### src/rtl/cpu_defs.sv
// ============================================================================
// Package     : cpu_defs
// Description : Definitions shared by the fetch stage, memory stage and the
//               memory port arbiter: arbiter FSM state encodings and the
//               default address/data widths of the CPU memory interfaces.
// Revision    : 1.0 - initial release
// ============================================================================
`default_nettype none

package cpu_defs;

  // Default interface widths shared with the fetch and memory stages
  localparam int ADDR_W_DEF = 32;
  localparam int DATA_W_DEF = 32;

  // Memory port arbiter FSM states
  typedef enum logic [1:0] {
    ARB_IDLE = 2'd0,
    ARB_INST = 2'd1,
    ARB_DATA = 2'd2
  } arb_state_t;

endpackage : cpu_defs

`default_nettype wire

### src/rtl/arb_starve_cnt.sv
// ============================================================================
// Module      : arb_starve_cnt
// Description : Saturating counter that tracks how many data grants were
//               issued while an instruction fetch was left waiting.
//               Counts 0..MAX and holds at MAX until cleared.
// Ports       : clk    in  clock, rising edge
//               resetn in  asynchronous active-low reset
//               clr    in  synchronous clear (wins over inc)
//               inc    in  count one event
//               at_max out counter has reached MAX
// Revision    : 1.0 - initial release
// ============================================================================
`default_nettype none

module arb_starve_cnt #(
  parameter int MAX = 4
) (
  input  logic clk,
  input  logic resetn,
  input  logic clr,
  input  logic inc,
  output logic at_max
);

  localparam int CNT_W = $clog2(MAX + 1);

  logic [CNT_W-1:0] cnt;

  assign at_max = (cnt == CNT_W'(MAX));

  always_ff @(posedge clk or negedge resetn) begin
    if (!resetn) begin
      cnt <= '0;
    end else if (clr) begin
      cnt <= '0;
    end else if (inc && !at_max) begin
      cnt <= cnt + 1'b1;
    end
  end

endmodule : arb_starve_cnt

`default_nettype wire

### src/rtl/mem_port_arbiter.sv
// ============================================================================
// Module      : mem_port_arbiter
// Description : Shares the single external memory port between instruction
//               fetch (IF) and load/store (MEM). A 3-state FSM serialises the
//               requesters; data wins ties because MEM holds the older
//               instruction. stall_if/stall_mem freeze the pipeline while the
//               matching access is outstanding.
// Options     : MEM_ARB_FAIR_EN - when defined, a starvation counter forces
//               an instruction grant after STARVE_MAX consecutive data grants
//               issued while inst_req was pending.
// Ports       : clk, resetn (async, active-low)
//               inst_req/inst_addr -> inst_rdata/inst_ready   (IF side)
//               data_req/data_wr/data_wstrb/data_addr/data_wdata
//                 -> data_rdata/data_ready                     (MEM side)
//               mem_req/mem_wr/mem_wstrb/mem_addr/mem_wdata,
//                 mem_rdata/mem_ack                            (bus side)
//               stall_if, stall_mem                            (hazard unit)
// Revision    : 1.0 - initial release
// ============================================================================
`default_nettype none

module mem_port_arbiter
  import cpu_defs::*;
#(
  parameter int ADDR_W     = ADDR_W_DEF,
  parameter int DATA_W     = DATA_W_DEF,
  parameter int STARVE_MAX = 4
) (
  input  logic                clk,
  input  logic                resetn,
  // Instruction fetch side
  input  logic                inst_req,
  input  logic [ADDR_W-1:0]   inst_addr,
  output logic [DATA_W-1:0]   inst_rdata,
  output logic                inst_ready,
  // Load/store side
  input  logic                data_req,
  input  logic                data_wr,
  input  logic [DATA_W/8-1:0] data_wstrb,
  input  logic [ADDR_W-1:0]   data_addr,
  input  logic [DATA_W-1:0]   data_wdata,
  output logic [DATA_W-1:0]   data_rdata,
  output logic                data_ready,
  // External memory bus
  output logic                mem_req,
  output logic                mem_wr,
  output logic [DATA_W/8-1:0] mem_wstrb,
  output logic [ADDR_W-1:0]   mem_addr,
  output logic [DATA_W-1:0]   mem_wdata,
  input  logic [DATA_W-1:0]   mem_rdata,
  input  logic                mem_ack,
  // Hazard unit
  output logic                stall_if,
  output logic                stall_mem
);

  localparam int STRB_W = DATA_W / 8;

  // The starvation counter needs at least one slot; checked in every build.
  if (STARVE_MAX < 1) begin : g_param_check
    $error("mem_port_arbiter: STARVE_MAX must be >= 1");
  end

  arb_state_t state, state_nxt;

  logic              bus_wr;
  logic [STRB_W-1:0] bus_wstrb;
  logic [ADDR_W-1:0] bus_addr;
  logic [DATA_W-1:0] bus_wdata;

  logic grant_inst;
  logic grant_data;
  logic force_inst;

  // --------------------------------------------------------------------------
  // Optional fairness: force an instruction grant after STARVE_MAX data grants
  // taken while the fetch was waiting.
  // --------------------------------------------------------------------------
`ifdef MEM_ARB_FAIR_EN
  logic starve_clr;
  logic starve_inc;
  logic starve_at_max;

  assign starve_clr = (state == ARB_IDLE) && (grant_inst || !inst_req);
  assign starve_inc = grant_data && inst_req;

  arb_starve_cnt #(
    .MAX    (STARVE_MAX)
  ) u_starve_cnt (
    .clk    (clk),
    .resetn (resetn),
    .clr    (starve_clr),
    .inc    (starve_inc),
    .at_max (starve_at_max)
  );

  // Only force when there is a fetch to grant, otherwise data must still win.
  assign force_inst = starve_at_max && inst_req;
`else
  assign force_inst = 1'b0;
`endif

  // --------------------------------------------------------------------------
  // FSM next state and grant decode; arbitration happens only in IDLE.
  // --------------------------------------------------------------------------
  always_comb begin
    state_nxt  = state;
    grant_inst = 1'b0;
    grant_data = 1'b0;
    unique case (state)
      ARB_IDLE: begin
        if (data_req && !force_inst) begin
          grant_data = 1'b1;
          state_nxt  = ARB_DATA;
        end else if (inst_req) begin
          grant_inst = 1'b1;
          state_nxt  = ARB_INST;
        end
      end
      ARB_INST, ARB_DATA: begin
        // Always return to IDLE after the ack so the requester can drop or
        // replace its request before the next arbitration.
        if (mem_ack) begin
          state_nxt = ARB_IDLE;
        end
      end
      default: state_nxt = ARB_IDLE;
    endcase
  end

  // --------------------------------------------------------------------------
  // State register and bus registers latched on the grant.
  // --------------------------------------------------------------------------
  always_ff @(posedge clk or negedge resetn) begin
    if (!resetn) begin
      state     <= ARB_IDLE;
      bus_wr    <= 1'b0;
      bus_wstrb <= '0;
      bus_addr  <= '0;
      bus_wdata <= '0;
    end else begin
      state <= state_nxt;
      if (grant_data) begin
        bus_wr    <= data_wr;
        bus_wstrb <= data_wr ? data_wstrb : '0;
        bus_addr  <= data_addr;
        bus_wdata <= data_wdata;
      end else if (grant_inst) begin
        bus_wr    <= 1'b0;
        bus_wstrb <= '0;
        bus_addr  <= inst_addr;
        bus_wdata <= '0;
      end
    end
  end

  // --------------------------------------------------------------------------
  // Outputs. mem_req decodes straight from the state register so it drops as
  // soon as resetn is asserted.
  // --------------------------------------------------------------------------
  assign mem_req   = (state != ARB_IDLE);
  assign mem_wr    = bus_wr;
  assign mem_wstrb = bus_wstrb;
  assign mem_addr  = bus_addr;
  assign mem_wdata = bus_wdata;

  // Ready is combinational on the ack; an ack seen in IDLE matches no state.
  assign inst_ready = (state == ARB_INST) && mem_ack;
  assign data_ready = (state == ARB_DATA) && mem_ack;
  assign inst_rdata = mem_rdata;
  assign data_rdata = mem_rdata;

  assign stall_if  = inst_req && !inst_ready;
  assign stall_mem = data_req && !data_ready;

endmodule : mem_port_arbiter

`default_nettype wire

### config.mk
export PLATFORM = ihp-sg13g2
export DESIGN_NAME = mem_port_arbiter
export DESIGN_NICKNAME = d
export VERILOG_FILES = /design/src/rtl/cpu_defs.sv /design/src/rtl/arb_starve_cnt.sv /design/src/rtl/mem_port_arbiter.sv
export SDC_FILE = /design/constraint.sdc
export NUM_CORES = 1
export LEC_CHECK = 0
export BUFFER_PORTS_ARGS = -buffer_cell sg13g2_buf_4
export CORE_MARGIN = 25
export CORE_UTILIZATION = 40
export DETAILED_ROUTE_END_ITERATION = 6
export GPL_ROUTABILITY_DRIVEN = 0
export GPL_TIMING_DRIVEN = 0
export PLACE_DENSITY = 0.84
export SYNTH_ARGS = -nofsm -noshare
export SYNTH_HDL_FRONTEND = slang
export SYNTH_SLANG_ARGS = --single-unit
export TNS_END_PERCENT = 30
### constraint.sdc
create_clock -name clk -period 1.1 [get_ports clk]
set_clock_uncertainty 0.1 [all_clocks]
set_input_delay 0.22 -clock clk [delete_from_list [all_inputs] [get_ports clk]]
set_output_delay 0.22 -clock clk [all_outputs]
set_load 0.03 [all_outputs]
==> reports/metrics.cfg, run 1 <==
[timing]
min_period_ps=1260
fin_setup_tns_ps=-2590
drv_fanout=1
hold_viol=0
maxSlewViolCount=0
setup-violations-final=58
timing.final.crit_share_pct=114
finalWorstSetupSlack_ps=-157
rsz0062_at_grt=true
relSlewSlack_pct=90.2
max_clock_freq_mhz=795
worstMarginPinSlew_ps=246

[setup_path]
critPathKind=primary input to output port
required_ps=780
r2r_slack_ps=-90
cp.arrival_ps=940
worstSetupStartpointType=primary input
cp_max_fo=8
endpoint_kind=output port
worst_path_largest_cell_delay_ps=130
path_buf_inv=7
ff2ff_path_depth=9
cp_cell_sequence=buf_8, buf_8, buf_8, buf_8, buf_2, buf_4, nor2b_2, buf_8
r2r_start=state[1]
rr_endpoint=mem_wdata[23]
path_common_cell=buf_8
crit_family=buffers and inverters
critPathSlowestCell=nor2b_2

[min_path]
min-delay-start=mem_ack
min_to=state[1]
whs_path_depth=4
min_path_type=primary input to flop

[run_status]
outcome=complete, but fails checks
violations=max-fanout violations, negative setup slack

[power]
powerDensity_nw_per_um2=1080
p_total_mw=13.1
power.leakage_nw=385
vdd_ir_drop_max_v=0.0206

[detailed_routing]
drc=0
drtIter0Drc=272
wl_per_cell_um=34.8
routed_wirelength_mm=24.3
vias=3708
dr.pass1.iters=4
ant_nets=0
viasPerCell=5.30

[synthesis]
ys_types=17
yosys.area.top_type=dfrbpq_1
ys_seq_elements=71
ys.flop_type=dfrbpq_1
synth_nets=484
netlist_instances=346
yosysTopAreaCellShare_pct=54.4
ys_top_cells_by_count=dfrbpq_1 (71), buf_1 (67), mux2_1 (64)
syn_area_um2=6390
syn_avg_cell_area_um2=18.5
yosysWarningCount=1
yosysSeqAreaShare_pct=54.4
netlist_top_cells_area=dfrbpq_1 (54%), mux2_1 (18%), buf_1 (7.6%), o21ai_1 (5.4%), nand3_1 (4.7%)
post-synth-top-count-cell=dfrbpq_1

[floorplanning]
initial_core_util_pct=40.7
core_area_um2=15700
die_w_um=176
taps=0
die_h_um=176
io-pin-count=276
dieArea_um2=31100
fp-row-count=33

[global_route]
grt_pass1_wl_mm=35.0
grt_pass1_vias=3984
grt_overflow=0
grt.total_usage_pct=10.5
grt_start_max_net_pins=17
antenna_found_initial=0

[clock_tree]
clk_pin_slew_worst_paths_ps=30
root_buffer=buf_4
cts_tree=done
cts_made_buffers=17
clk_latency_ps=330
h-tree-depth=4
cts_sinks=71
cts_buffer_depth=2

[placed_design]
portBuffers=242
dp.cells=619
placedInstanceArea_um2=10100
dpl.hpwl_mm=19.6

[cells_and_area]
stdcell_area_um2=12100
seqCellArea_um2=3480
num-fill-cells=571
multiInputGateArea_um2=1970
area_growth_pct=89.4
drive_gt1_share_pct=44.6
layout.nets=831
final_cell_count_no_fill=700
diodes=0

[job]
drv_cap=0

## placed cells by master, fill, tap and decap left out, types with 4 or more instances in the layout
cell and instances:
buf_4 242, buf_1 88, dfrbpq_1 69, mux2_1 64
inv_1 47, o21ai_1 38, dlygate4sd3_1 38, buf_8 34
nand3_1 33, buf_16 15, buf_2 12, nor2_1 4
nand4_1 4
## flip-flops by register name, summed over array words and instances (netlist names)
name,count
state,2
mem_addr,32
mem_wdata,32
mem_wstrb,4
mem_wr,1
## per-stage QoR
step	hold WS, ps	setup WS, ps	utilization (%)
after floorplan	181	-30.0	-
after global placement	189	-126	63.2
after detailed placement	192	-682	64.6
after CTS	17.8	-179	75.1
after global routing	31.8	-195	77.1
final	28.4	-157	77.1
## cell type report
| type | count | area share, % |
|---|---|---|
| Buffer | 83 | 7.41 |
| Clock buffer | 17 | 3.24 |
| Clock inverter | 9 | 0.405 |
| Inverter | 40 | 1.95 |
| Multi-Input combinational cell | 151 | 16.3 |
| Sequential cell | 71 | 28.8 |
| Timing Repair Buffer | 329 | 41.9 |
## worst min-delay path, delay by kind of cell
| kind | cells | cell delay (ps) |
|---|---|---|
| AND/OR/NAND/NOR | 2 | 90 |
| AO/OA/AOI/OAI | 1 | 40 |
| buffers and inverters | 1 | 70 |
## power by group
part           internal [mW]  switching [mW]
Clock                   1.12           0.716
Sequential              5.06           0.441
Combinational           3.10            2.65
## routing by layer
| layer | track usage (%) | part of all wire (%) | wire, um |
|---|---|---|---|
| Metal3 | 16.2 | 44 | 10700 |
| Metal4 | 0.245 | 2.3 | 565 |
| Metal2 | 26.6 | 54 | 13100 |
| Metal5 | 0 | 0 | 0 |
## worst max-delay path by stage
| stage | to | cells after the start | slack, ps | start |
|---|---|---|---|---|
| after global placement | stall_mem | 5 | -130 | data_req |
| after global routing | stall_mem | 5 | -200 | state[0] |
| after floorplan | stall_mem | 4 | -30 | data_req |
| after detailed placement | stall_mem | 8 | -680 | data_req |
| after CTS | mem_req | 6 | -180 | state[0] |
| final | stall_mem | 8 | -160 | data_req |
## cell families after synthesis
group	Yosys count	synth area share, %
buffers and inverters	124	15.0
AO/OA/AOI/OAI	39	5.56
flip-flops	71	54.4
AND/OR/NAND/NOR	48	6.87
multiplexers	64	18.2
## repair_timing
item	in CTS	in global routing
setup endpoints to repair	70	68
hold buffers	38	0
resized for setup	68	29
setup buffers	13	9
pin swaps	12	7
endpoints found under the hold margin	38	0
No activity file was read; power rests on OpenSTA's default activity.
==> run 2, diff against run 1 <==
--- a/config.mk
+++ b/config.mk
@@ -7,11 +7,11 @@
 export LEC_CHECK = 0
 export BUFFER_PORTS_ARGS = -buffer_cell sg13g2_buf_4
 export CORE_MARGIN = 25
-export CORE_UTILIZATION = 40
+export CORE_UTILIZATION = 43
 export DETAILED_ROUTE_END_ITERATION = 6
 export GPL_ROUTABILITY_DRIVEN = 0
 export GPL_TIMING_DRIVEN = 0
-export PLACE_DENSITY = 0.84
+export PLACE_DENSITY = 0.89
 export SYNTH_ARGS = -nofsm -noshare
 export SYNTH_HDL_FRONTEND = slang
 export SYNTH_SLANG_ARGS = --single-unit
==> run 2 against run 1 <==
Effect of this change:
- the run still ends with max-fanout violations, negative setup slack unresolved
- fmax is 0.23% lower
- critical path depth down 3
- first-iteration DRC count fell by 11%
- largest cell class unchanged
- total power decreased by 0.47%
- core utilization increased by 6.8 points
==> reports/metrics.cfg, run 2 (same netlist as run 1, synthesis figures left out) <==
[run_status]
outcome=complete, but fails checks  ; unchanged
violations=max-fanout violations, negative setup slack  ; unchanged

[clock_tree]
clk_latency_ps=330  ; about the same
clk_pin_slew_worst_paths_ps=30  ; about the same
cts_sinks=71  ; unchanged
cts_buffer_depth=2  ; unchanged
cts_tree=done  ; unchanged
cts_made_buffers=17  ; unchanged
h-tree-depth=4  ; unchanged
root_buffer=buf_4  ; unchanged

[timing]
min_period_ps=1260  ; about the same
drv_fanout=1  ; unchanged
timing.final.crit_share_pct=115  ; was 114%
worstMarginPinSlew_ps=267  ; was 246 ps
relSlewSlack_pct=89.3  ; was 90.2%
fin_setup_tns_ps=-767  ; was -2590 ps
finalWorstSetupSlack_ps=-160  ; was -157 ps
max_clock_freq_mhz=794  ; was 795 MHz
rsz0062_at_grt=true  ; unchanged
setup-violations-final=10  ; was 58
maxSlewViolCount=0  ; unchanged
hold_viol=0  ; unchanged

[setup_path]
endpoint_kind=output port  ; unchanged
worst_path_largest_cell_delay_ps=200  ; was 130 ps
critPathSlowestCell=dfrbpq_2  ; was nor2b_2
ff2ff_path_depth=8  ; was 9
path_common_cell=buf_8  ; unchanged
cp_max_fo=4  ; was 8
worstSetupStartpointType=flop  ; was primary input
cp_cell_sequence=buf_8, inv_4, and3_2, nor2b_2, buf_8  ; was buf_8, buf_8, buf_8, buf_8, buf_2, buf_4, nor2b_2, buf_8
required_ps=780  ; about the same
critPathKind=flop to output port  ; was primary input to output port
cp.arrival_ps=940  ; about the same

[floorplanning]
die_w_um=172  ; was 176 um
initial_core_util_pct=44.9  ; was 40.7%
die_h_um=172  ; was 176 um
io-pin-count=276  ; unchanged
core_area_um2=14200  ; was 15700 um2
fp-row-count=31  ; was 33
taps=0  ; unchanged
dieArea_um2=29600  ; was 31100 um2

[cells_and_area]
layout_commonest_cell=buf_4  ; unchanged
area_growth_pct=87.0  ; was 89.4%
stdcell_area_um2=11900  ; was 12100 um2
drive_gt1_share_pct=43.7  ; was 44.6%
layout.nets=825  ; was 831
layout_common_cells=buf_4 (240), buf_1 (91), dfrbpq_1 (69)  ; was buf_4 (242), buf_1 (88), dfrbpq_1 (69)
final_cell_count_no_fill=694  ; was 700
utilization_pct=84.0  ; was 77.1%
diodes=0  ; unchanged

[detailed_routing]
routed_wirelength_mm=24.9  ; was 24.3 mm
viasPerCell=5.46  ; was 5.30
wl_metal3_mm=11.0  ; was 10.7 mm
drc=0  ; unchanged
dr.pass1.iters=4  ; unchanged
metal2Wirelength_mm=13.0  ; was 13.1 mm
wl_metal4_um=829  ; was 565 um
ant_nets=0  ; unchanged
vias=3789  ; was 3708
highest_layer=Metal4  ; unchanged
drtIter0Drc=243  ; was 272
wl_per_cell_um=35.9  ; was 34.8 um

[power]
pwr-share-clk_pct=14.2  ; was 14.0%
seqPwrFrac_pct=42.2  ; was 42.0%
combPwrFrac_pct=43.5  ; was 43.9%
powerDensity_nw_per_um2=1090  ; was 1080 nW/um2
vdd_ir_drop_max_v=0.0193  ; was 0.0206 V
p_int_mw=9.18  ; was 9.28 mW
swShare_pct=29.6  ; was 29.1%
power.leakage_nw=311  ; was 385 nW
switchingPower_mw=3.85  ; was 3.81 mW

[global_route]
grt_overflow=0  ; unchanged
antenna_found_initial=0  ; unchanged
grt_pass1_wl_mm=34.2  ; was 35.0 mm
grt.total_usage_pct=11.0  ; was 10.5%
grt_pass1_vias=3903  ; was 3984
grt_start_max_net_pins=17  ; unchanged

[placed_design]
preCtsSetupSlack_ps=-704  ; was -682 ps
portBuffers=242  ; unchanged
dpl.hpwl_mm=19.5  ; was 19.6 mm
placedInstanceArea_um2=10100  ; unchanged
dp.cells=619  ; unchanged

[job]
drv_cap=0  ; unchanged

[min_path]
whs_path_depth=3  ; was 4
min_path_type=primary input to flop  ; unchanged

-- run 2: cell types whose count changed in the layout (fill, tap and decap cells not counted), sizes merged --
cell and delta:
buf -6
-- run 2: area by class of cell --
class | count | area (um2)
Fill cell | 417 | 2280
Buffer | 82 | 887
Sequential cell | 71 | 3480
Clock buffer | 17 | 392
Multi-Input combinational cell | 151 | 1970
Timing Repair Buffer | 324 | 4930
Inverter | 40 | 236
Clock inverter | 9 | 49.0
-- run 2: timing repair --
item,4_1_cts,5_1_grt
pin swaps,10,5
setup endpoints to repair,64,62
hold buffers,38,0
cloned,0,0
hold endpoints to repair,38,0
resized for setup,43,47
setup buffers,12,8
-- run 2: critical path, delay by kind of cell, from the launching register on --
kind / cells / cell delay [ps]
simple gates: 2 / 220
buf+inv: 3 / 190
flops: 1 / 200
-- run 2: worst paths after layout --
check / start / to / slack [ps]
hold reg to reg: mem_wdata[10] / mem_wdata[10] / 200
hold / removal: data_addr[18] / mem_addr[18] / 70
setup reg to reg: state[1] / mem_wdata[27] / -20
min in group asynchronous: resetn / mem_addr[30] / 320
max in group asynchronous: resetn / mem_addr[0] / 200
setup / recovery: state[0] / stall_mem / -160
-- run 2: power groups by stage --
stage	logic [mW]	clock network, mW	registers (mW)
CTS	5.19	1.87	5.48
detailed placement	4.67	0	5.52
global placement	4.54	0	5.47
floorplan	1.38	0	6.45
global route	5.95	1.98	5.59
finish	5.67	1.86	5.50
-- run 2: metrics by stage --
step	hold slack, ps	power [mW]
global route	50.6	13.5
global placement	189	10.0
floorplan	181	7.83
detailed placement	192	10.2
finish	74.6	13.0
CTS	5.95	12.5
-- run 2: layer usage --
layer | up-vias | track usage (%)
Metal5 | - | 0
Metal3 | 129 | 16.7
Metal4 | 0 | 0.308
Metal2 | 1817 | 28.2
Metal1 | 1843 | -
